File: src/rtl/regfile_mp.sv
// regfile_mp: NUM_RD registered read ports, one write port, r0 hardwired to 0.
// Option macro REGFILE_BYPASS_EN forwards same-cycle write data to matching reads.
module regfile_mp #(
    parameter int DATA_W = 32,
    parameter int ADDR_W = 5,
    parameter int NUM_RD = 2
) (
    input  logic                     clk,
    input  logic                     reset,
    input  logic                     clear,
    output logic                     busy,
    input  logic                     rd_en,
    input  logic [NUM_RD*ADDR_W-1:0] rd_addr,
    output logic [NUM_RD*DATA_W-1:0] rd_data,
    output logic                     rd_valid,
    input  logic                     wr_en,
    input  logic [ADDR_W-1:0]        wr_addr,
    input  logic [DATA_W-1:0]        wr_data
);

    localparam int DEPTH = 2 ** ADDR_W;
    localparam int CNT_W = ADDR_W + 1;
    localparam logic [CNT_W-1:0] CNT_LAST = CNT_W'(DEPTH - 1);
    localparam logic [CNT_W-1:0] CNT_ONE  = CNT_W'(1);

    typedef enum logic {
        CLEAR,
        READY
    } state_t;

    state_t            state;
    state_t            state_next;
    logic [CNT_W-1:0]  cnt;
    logic [CNT_W-1:0]  cnt_next;

    logic [DATA_W-1:0] mem [DEPTH];
    logic              mem_we;
    logic [ADDR_W-1:0] mem_waddr;
    logic [DATA_W-1:0] mem_wdata;

    logic              open;
    logic              rd_accept;
    logic              wr_accept;
    logic [DATA_W-1:0] rd_next [NUM_RD];
    logic [DATA_W-1:0] rd_q    [NUM_RD];

    assign busy      = (state == CLEAR);
    assign open      = (state == READY) && !clear && !reset;
    assign rd_accept = open && rd_en;
    assign wr_accept = open && wr_en && (wr_addr != '0);

    always_ff @(posedge clk) begin
        if (reset) begin
            state <= CLEAR;
            cnt   <= '0;
        end else begin
            state <= state_next;
            cnt   <= cnt_next;
        end
    end

    always_comb begin
        state_next = state;
        cnt_next   = cnt;
        unique case (state)
            CLEAR: begin
                cnt_next = cnt + CNT_ONE;
                if (cnt == CNT_LAST) begin
                    state_next = READY;
                    cnt_next   = '0;
                end
            end
            READY: begin
                if (clear) begin
                    state_next = CLEAR;
                    cnt_next   = '0;
                end
            end
        endcase
    end

    // Single write port shared by the clear engine and the writeback path.
    always_comb begin
        mem_we    = 1'b0;
        mem_waddr = wr_addr;
        mem_wdata = wr_data;
        if (state == CLEAR) begin
            mem_we    = 1'b1;
            mem_waddr = cnt[ADDR_W-1:0];
            mem_wdata = '0;
        end else if (wr_accept) begin
            mem_we = 1'b1;
        end
    end

    always_ff @(posedge clk) begin
        if (mem_we) begin
            mem[mem_waddr] <= mem_wdata;
        end
    end

    always_comb begin
        for (int k = 0; k < NUM_RD; k++) begin
            rd_next[k] = mem[rd_addr[k*ADDR_W +: ADDR_W]];
`ifdef REGFILE_BYPASS_EN
            if (wr_accept && (wr_addr == rd_addr[k*ADDR_W +: ADDR_W])) begin
                rd_next[k] = wr_data;
            end
`endif
            if (rd_addr[k*ADDR_W +: ADDR_W] == '0) begin
                rd_next[k] = '0;
            end
        end
    end

    always_ff @(posedge clk) begin
        if (reset) begin
            rd_valid <= 1'b0;
            for (int k = 0; k < NUM_RD; k++) begin
                rd_q[k] <= '0;
            end
        end else begin
            rd_valid <= rd_accept;
            if (rd_accept) begin
                for (int k = 0; k < NUM_RD; k++) begin
                    rd_q[k] <= rd_next[k];
                end
            end
        end
    end

    for (genvar k = 0; k < NUM_RD; k++) begin : g_rd_out
        assign rd_data[k*DATA_W +: DATA_W] = rd_q[k];
    end

endmodule

File: config.mk
export PLATFORM = ihp-sg13g2
export DESIGN_NAME = regfile_mp
export DESIGN_NICKNAME = d
export VERILOG_FILES = /design/src/rtl/regfile_mp.sv
export SDC_FILE = /design/constraint.sdc
export NUM_CORES = 1
export LEC_CHECK = 0
export ABC_CLOCK_PERIOD_IN_PS = 2050
export BUFFER_PORTS_ARGS = -buffer_cell sg13g2_buf_2
export CAP_MARGIN = 20
export CORE_ASPECT_RATIO = 0.8
export CORE_MARGIN = 20
export CORE_UTILIZATION = 62
export DETAILED_ROUTE_END_ITERATION = 6
export PLACE_DENSITY = 0.94
export RECOVER_POWER = 25
export SLEW_MARGIN = 20
export SYNTH_ARGS = -nofsm -noshare
export SYNTH_HDL_FRONTEND = slang
export SYNTH_SLANG_ARGS = --single-unit
File: constraint.sdc
create_clock -name clk -period 2.05 [get_ports clk]
set_clock_uncertainty 0.2 [all_clocks]
set_input_delay 0.41 -clock clk [delete_from_list [all_inputs] [get_ports clk]]
set_output_delay 0.41 -clock clk [all_outputs]
set_load 0.01 [all_outputs]
==> results.sh, run 1 <==
export IMPL_outcome="complete, but fails checks"
export IMPL_violations="max-fanout violations, negative setup slack"
export IMPL_initial_utilization_pct=62.8
export IMPL_via_count=47600
export IMPL_antenna_found_initial=0
export IMPL_grt_use_metal4_pct=3.34
export IMPL_num_rows=98
export IMPL_grt_max_degree=17
export IMPL_setup_violations=2
export IMPL_cp_common_cell="buf_2"
export IMPL_drv_fanout=1
export IMPL_placedCellCount=5900
export IMPL_final_core_util_pct=75.1
export IMPL_grt_pass1_wl_mm=426
export IMPL_grt_total_usage_pct=18.0
export IMPL_drtAntennaViolNets=0
export IMPL_synth_cell_type_count=37
export IMPL_metal2_usage_pct=42.6
export IMPL_cts_buffers=186
export IMPL_clk_pin_slew_ps=20
export IMPL_tns_ps=-54.0
export IMPL_clock_sinks=1096
export IMPL_die_area_um2=211000
export IMPL_yosysSeqAreaShare_pct=49.3
export IMPL_vias_per_cell=7.80
export IMPL_grt_pass1_vias=46100
export IMPL_cp_max_fo=8
export IMPL_setup_slack_ps=-50.0
export IMPL_relSlewSlack_pct=82.4
export IMPL_top_usage_layer="Metal2"
export IMPL_synth_commonest_cells="mux2_1 (1,130), dfrbpq_1 (1,096), mux4_1 (433)"
export IMPL_cts_root_buf="buf_16"
export IMPL_max_freq_mhz=476
export IMPL_syn2layout_area_growth_pct=19.6
export IMPL_numPortBuffers=117
export IMPL_rsz0062_at_grt="true"
export IMPL_finalPower_w=0.0533
export IMPL_finalHoldViolCount=0
export IMPL_nNetsFinal=6148
export IMPL_drv_cap=0
export IMPL_synth_top_area_share_pct=49.3
export IMPL_clockBufferDepth=4
export IMPL_dr_pass1_iters=5
export IMPL_multiInputGateArea_um2=48400
export IMPL_final_cell_count_no_fill=6104
export IMPL_wl_metal3_mm=128
export IMPL_crit_type="in2reg"
export IMPL_cp_start_kind="input port"
export IMPL_worstPathRequired_ps=2120
export IMPL_clock_latency_ps=420
export IMPL_die_h_um=415
export IMPL_wirelength_mm=303
export IMPL_p_per_area_nw_per_um2=409
export IMPL_core_um2=174000
export IMPL_routedLengthmetal2_mm=136
export IMPL_worstSetupEndpointType="flop"
export IMPL_final_layout_size_suffix_gt1_share_pct=12.0
export IMPL_seq_area_um2=53700
export IMPL_worst_pin_slew_ps=442
export IMPL_yosysTopAreaCell="dfrbpq_1"
export IMPL_ir_drop_mv=8.85
export IMPL_synth_ff_type="dfrbpq_1"
export IMPL_slowest_delay_ps=360
export IMPL_use_metal3_pct=27.3
export IMPL_place_hpwl_mm=197
export IMPL_hold_path_class="reg2reg"
export IMPL_cts_tree="done"
export IMPL_yosysWarnings=1
export IMPL_crit_slowest_cell="dlygate4sd3_1"
export IMPL_io_pins=118
export IMPL_n_tap_cell=0
export IMPL_finalCritPeriodShare_pct=102
export IMPL_slew_viol_final=0
export IMPL_fin_crit_ps=2100
export IMPL_p_leak_nw=3960
export IMPL_placed_area_um2=121000
export IMPL_gp_congestion=0.514
export IMPL_htree_levels=5
export IMPL_fill_cells=5468
export IMPL_yosysMostFrequentCell="mux2_1"
export IMPL_synth_area_um2=109000
export IMPL_critPathArrivalTime_ps=2170
export IMPL_wl_per_cell_um=49.6
export IMPL_avgSynthCellArea_um2=24.8
export IMPL_path_cells="dlygate4sd3_1, buf_2, inv_1, nand3_1, buf_4, inv_8, and2_1, buf_2, nand4_1, o21ai_1"
export IMPL_wl_metal4_mm=36.4
export IMPL_fin_area_um2=130000
export IMPL_synth_cells=4390
export IMPL_overflow=0
export IMPL_die_x_um=509
export IMPL_synth_top_cells_by_area="dfrbpq_1 (49%), mux2_1 (19%), mux4_1 (15%)"
export IMPL_drt_iter0_drc=5291
export IMPL_drc=0
export IMPL_synth_ff_latch_count=1096
## cells by family after synthesis
logic type,count (synthesis),share of synthesized area [%]
multiplexers,1563,34.0
AND/OR/NAND/NOR,728,6.11
other,1,0.00666
AO/OA/AOI/OAI,464,4.29
buffers and inverters,538,6.34
flip-flops,1096,49.3
## through the flow
step                      worst slack, ps  hold WS [ps]
after floorplan                       305          50.5
after global placement               -250          65.9
after detailed placement             -257          68.3
after CTS                            12.6          63.1
after global routing                -16.4          69.8
final                               -50.0          86.6
## per-layer routing
metal,part of all wire [%],up-vias
Metal1,-,19900
Metal2,45,23300
Metal3,42,4194
Metal4,12,212
Metal5,0.71,-
## critical path, delay by kind of cell
family          cells  cell delay (ps)
buf+inv             6             1000
compound gates      1              180
simple gates        3              570
## worst paths after layout
kind              startpoint    endpoint  slack, ps  cells past startpoint
setup / recovery       reset  rd_q[0][7]        -50                     10
hold / removal    mem[0][16]  mem[0][16]         90                      1
setup reg to reg       state  mem[15][3]         90                      7
hold reg to reg   mem[0][16]  mem[0][16]         90                      1
## sequential cells by signal, indices dropped and copies added, names as in the netlist
signal / count
rd_valid: 1
cnt: 6
state: 1
mem: 1024
rd_q: 64
## final cells by class
class / instances / share of cell area [%]
sequential: 1096 / 41.2
multi-input combinational: 2755 / 37.1
timing repair buffer: 949 / 8.70
clock buffer: 195 / 6.79
tie: 1096 / 6.10
inverter: 12 / 0.0613
antenna: 1 / 0.00418
## where the power goes
group / switching [W] / internal, W
sequential: 0.0000420 / 0.0291
combinational: 0.00157 / 0.00156
clock: 0.00719 / 0.0138
## cell usage in the layout, fill, tap and decap left out, types with 2 or more instances in the layout
cell type	n
a221oi_1	38
mux4_1	433
nor2_2	8
a22oi_1	44
nor4_2	6
buf_4	101
buf_2	223
tiehi	1096
or2_1	75
dfrbpq_1	1095
o21ai_1	323
dlygate4sd3_1	2
buf_8	178
nand2b_1	297
buf_1	435
nor4_1	15
nand3b_1	8
or3_1	19
inv_1	10
nand3_1	23
nand4_1	39
nor2b_1	51
nor2b_2	4
a21oi_1	13
nor2_1	66
nor3_1	2
and2_1	65
nand2_1	45
buf_16	205
a21o_1	45
mux2_1	1130
## what timing repair did
| item | in CTS | in global routing |
|---|---|---|
| resized for setup | 0 | 17 |
| hold buffers | 2 | 0 |
| gates cloned | 0 | 0 |
| endpoints found under the hold margin | 7 | 0 |
| setup buffers | 2 | 4 |
| pin swaps | 1 | 5 |
| setup endpoints to repair | 19 | 191 |
Power figures use the tool's default switching activity.
==> run 2, diff against run 1 <==
==> constraint.sdc (replaced) <==
create_clock -name clk -period 2.05 [get_ports clk]
set_clock_uncertainty 0.2 [all_clocks]
set_input_delay 0.3075 -clock clk [delete_from_list [all_inputs] [get_ports clk]]
set_output_delay 0.3075 -clock clk [all_outputs]
set_load 0.01 [all_outputs]
==> results.sh, run 2 (synthesized netlist as in run 1, its figures left out) <==
export IMPL_slowest_delay_ps=370
export IMPL_gp_congestion=0.523
export IMPL_grt_max_degree=17
export IMPL_cp_top_family="buffers and inverters"
export IMPL_cts_buffers=186
export IMPL_hold_path_class="reg2reg"
export IMPL_worstPathRequired_ps=2140
export IMPL_die_area_um2=211000
export IMPL_overflow=0
export IMPL_finalHoldViolCount=0
export IMPL_grt_total_usage_pct=17.9
export IMPL_ir_drop_mv=7.03
export IMPL_fin_area_um2=129000
export IMPL_crit_slowest_cell="dlygate4sd3_1"
export IMPL_fin_crit_ps=2090
export IMPL_max_freq_mhz=478
export IMPL_die_x_um=509
export IMPL_clock_sinks=1096
export IMPL_drv_cap=0
export IMPL_slew_viol_final=0
export IMPL_cts_root_buf="buf_16"
export IMPL_numPortBuffers=117
export IMPL_vias_per_cell=7.86
export IMPL_die_h_um=415
export IMPL_nNetsFinal=6126
export IMPL_multiInputGateArea_um2=48400
export IMPL_clock_latency_ps=420
export IMPL_path_cells="dlygate4sd3_1, buf_2, inv_1, nor2_1, buf_4, buf_1, a221oi_1, a21o_1"
export IMPL_violations="max-fanout violations, negative setup slack"
export IMPL_clk_pin_slew_ps=30
export IMPL_htree_levels=5
export IMPL_p_leak_nw=3980
export IMPL_cts_tree="done"
export IMPL_worstSetupEndpointType="flop"
export IMPL_top_register="mem"
export IMPL_final_common_cell="mux2_1"
export IMPL_cp_max_fo=8
export IMPL_wl_metal4_mm=38.8
export IMPL_num_rows=98
export IMPL_wirelength_mm=303
export IMPL_routedLengthmetal2_mm=134
export IMPL_reg_top3="mem (1024), rd_q (64), cnt (6)"
export IMPL_seq_area_um2=53700
export IMPL_n_tap_cell=0
export IMPL_drc=0
export IMPL_drt_iter0_drc=4922
export IMPL_relSlewSlack_pct=74.5
export IMPL_dr_pass1_iters=5
export IMPL_dp_slack_ps=-183
export IMPL_final_cell_mix="mux2_1 (1,129), dfrbpq_1 (1,096), tiehi (1,096), mux4_1 (433), buf_1 (395)"
export IMPL_clockBufferDepth=4
export IMPL_place_hpwl_mm=197
export IMPL_worst_pin_slew_ps=639
export IMPL_finalCritPeriodShare_pct=102
export IMPL_via_count=47800
export IMPL_drv_fanout=2
export IMPL_wl_metal3_mm=128
export IMPL_grt_pass1_vias=45900
export IMPL_outcome="complete, but fails checks"
export IMPL_setup_slack_ps=-40.8
export IMPL_largest_reg_flops=1024
export IMPL_final_layout_size_suffix_gt1_share_pct=12.2
export IMPL_core_um2=174000
export IMPL_grt_pass1_wl_mm=423
export IMPL_wl_per_cell_um=49.8
export IMPL_fill_cells=5640
export IMPL_initial_utilization_pct=62.8
export IMPL_path_buf_inv=5
export IMPL_critPathArrivalTime_ps=2180
export IMPL_drtAntennaViolNets=0
export IMPL_p_per_area_nw_per_um2=412
export IMPL_cp_start_kind="input port"
export IMPL_placed_area_um2=120000
export IMPL_setup_violations=3
export IMPL_tns_ps=-75.2
export IMPL_whs_ps=77.8
export IMPL_final_core_util_pct=74.4
export IMPL_crit_type="in2reg"
export IMPL_antenna_found_initial=0
export IMPL_syn2layout_area_growth_pct=18.6
export IMPL_io_pins=118
==> run 2: final timing paths <==
kind | start | endpoint | slack [ps] | cells after the start
worst min-delay path | mem[0][19] | mem[0][19] | 80 | 1
worst max-delay path | rd_addr[8] | rd_q[0][51] | -40 | 8
worst min register to register | mem[0][19] | mem[0][19] | 80 | 1
worst max register to register | state | rd_q[0][31] | 30 | 9
==> run 2: through the flow <==
stage,power [W],cells
after floorplan,0.0314,5485
after global placement,0.0320,5863
after detailed placement,0.0321,5865
after CTS,0.0527,6073
after global routing,0.0537,6081
final,0.0532,6087
==> run 2: timing repair <==
action                                  CTS  global route
pin swaps                                 3             4
endpoints found under the hold margin    25             0
hold buffers                             10             0
setup buffers                             3             8
gates resized for setup                   2            24
endpoints found under the setup margin   49           415
==> run 2: cell type report <==
type	count	area share, %
diodes	6	0.0253
repair buffers	927	7.88
tie cells	1096	6.16
clock buffers	195	6.85
multi-input cells	2755	37.5
inverters	12	0.0618
flip-flops and latches	1096	41.6
==> run 2: routing by layer <==
layer	track usage (%)	vias up	share of wire, %
Metal1	-	19900	-
Metal2	42.1	23400	44
Metal3	27.4	4380	42
Metal4	3.62	195	13
Metal5	0.194	-	0.74
==> run 2: report_power, final <==
part | switching, W | internal (W)
clock | 0.00717 | 0.0138
combinational | 0.00155 | 0.00150
sequential | 0.0000436 | 0.0291
==> run 3, diff against run 2 <==
- HOLD_SLACK_MARGIN: not set -> 0.1
==> results.sh, run 3 (synthesized netlist as in run 1, its figures left out) <==
export IMPL_die_area_um2=211000
export IMPL_die_x_um=509
export IMPL_fill_cells=5583
export IMPL_overflow=0
export IMPL_vias_per_cell=8.10
export IMPL_htree_levels=5
export IMPL_clock_sinks=1096
export IMPL_num_rows=98
export IMPL_worstSetupStartpoint="state"
export IMPL_tns_ps=-2640
export IMPL_finalHoldViolCount=0
export IMPL_final_layout_size_suffix_gt1_share_pct=12.2
export IMPL_p_leak_nw=3970
export IMPL_drv_cap=0
export IMPL_worstSetupEndpointType="flop"
export IMPL_via_count=49500
export IMPL_grt_total_usage_pct=18.0
export IMPL_final_cell_mix="mux2_1 (1,129), dfrbpq_1 (1,096), tiehi (1,096), mux4_1 (433), buf_1 (394)"
export IMPL_drc=0
export IMPL_io_pins=118
export IMPL_placed_area_um2=120000
export IMPL_hp_start="mem[0][1]"
export IMPL_wl_metal4_mm=45.4
export IMPL_cts_buffers=186
export IMPL_ir_drop_mv=9.83
export IMPL_grt_pass1_vias=46200
export IMPL_cp_max_fo=8
export IMPL_final_common_cell="mux2_1"
export IMPL_nNetsFinal=6164
export IMPL_setup_violations=75
export IMPL_place_hpwl_mm=197
export IMPL_wl_per_cell_um=52.4
export IMPL_routedLengthmetal2_mm=140
export IMPL_fin_crit_ps=2160
export IMPL_clockBufferDepth=4
export IMPL_cts_root_buf="buf_16"
export IMPL_hold_path_class="reg2reg"
export IMPL_gp_congestion=0.523
export IMPL_rrSetupSlack_ps=-110
export IMPL_finalPower_w=0.0534
export IMPL_max_freq_mhz=463
export IMPL_relSlewSlack_pct=80.0
export IMPL_antenna_found_initial=0
export IMPL_antennaDiodeCount=0
export IMPL_slew_viol_final=0
export IMPL_initial_utilization_pct=62.8
export IMPL_drv_fanout=1
export IMPL_worst_pin_slew_ps=502
export IMPL_dr_pass1_iters=5
export IMPL_crit_type="reg2reg"
export IMPL_outcome="complete, but fails checks"
export IMPL_syn2layout_area_growth_pct=19.1
export IMPL_finalCritPeriodShare_pct=105
export IMPL_worst_r2r_cell_count=10
export IMPL_final_core_util_pct=74.8
export IMPL_drtAntennaViolNets=0
export IMPL_grt_pass1_wl_mm=426
export IMPL_n_tap_cell=0
export IMPL_core_um2=174000
export IMPL_top_register="mem"
export IMPL_dp_slack_ps=-183
export IMPL_grt_max_degree=17
export IMPL_violations="max-fanout violations, negative setup slack"
export IMPL_critPathArrivalTime_ps=2240
export IMPL_p_per_area_nw_per_um2=412
export IMPL_drt_iter0_drc=5772
export IMPL_largest_reg_flops=1024
export IMPL_cts_tree="done"
export IMPL_clock_latency_ps=420
export IMPL_worstPathRequired_ps=2130
export IMPL_clk_pin_slew_ps=30
export IMPL_r2r_start="state"
export IMPL_die_h_um=415
export IMPL_numPortBuffers=117
export IMPL_wirelength_mm=321
export IMPL_fin_area_um2=130000
export IMPL_holdPathStages=1
export IMPL_setup_slack_ps=-111
export IMPL_wl_metal3_mm=132
export IMPL_reg_top3="mem (1024), rd_q (64), cnt (6)"
export IMPL_cp_start_kind="flop"
-- run 3: cell types whose count changed in the layout (fill, tap and decap cells not counted) --
cell	previous run	this run
nor4_1	19	18
nor4_2	2	3
antennanp	6	0
buf_4	97	98
dlygate4sd3_1	10	48
buf_1	395	394
-- run 3: final cells by class --
class	instances	area, µm²	area share (%)
Inverter	12	79.8	0.0615
Sequential cell	1096	53700	41.4
Multi-Input combinational cell	2755	48400	37.3
Timing Repair Buffer	965	10800	8.32
Tie cell	1096	7950	6.13
Clock buffer	195	8850	6.82
-- run 3: per-layer routing --
metal / share of wire, % / GRT usage [%] / up-vias
Metal1: - / - / 20000
Metal2: 44 / 42.4 / 24300
Metal3: 41 / 27.4 / 5055
Metal4: 14 / 3.62 / 257
Metal5: 0.90 / 0.256 / -
-- run 3: final timing paths --
kind | to
hold / removal | mem[0][1]
hold reg to reg | mem[0][1]
setup / recovery | mem[5][19]
setup reg to reg | mem[5][19]
-- run 3: repair_timing --
item,4_1_cts,5_1_grt
hold buffers,48,0
endpoints found under the hold margin,124,0
resized for setup,2,27
setup buffers,3,8
endpoints found under the setup margin,49,417
pin swaps,3,5
-- run 3: power breakdown --
part / internal, W / switching [W] / total [W]
clock network: 0.0138 / 0.00733 / 0.0212
logic: 0.00152 / 0.00161 / 0.00313
registers: 0.0291 / 0.0000453 / 0.0291
total: 0.0444 / 0.00898 / 0.0534
-- run 3: worst max-delay path: stages (launching register included) --
cell	delay, ps
dfrbpq_1	240
buf_4	160
nand3b_1	160
o21ai_1	100
buf_2	150
buf_1	100
nor2b_1	180
nand2_1	210
buf_4	160
buf_1	170
mux2_1	190
-- run 3: per-stage QoR --
| stage | hold WS [ps] | instances |
|---|---|---|
| floorplan | 50.5 | 5485 |
| global placement | 68.9 | 5863 |
| detailed placement | 73.4 | 5865 |
| CTS | 100 | 6111 |
| global route | 108 | 6119 |
| finish | 93.5 | 6119 |
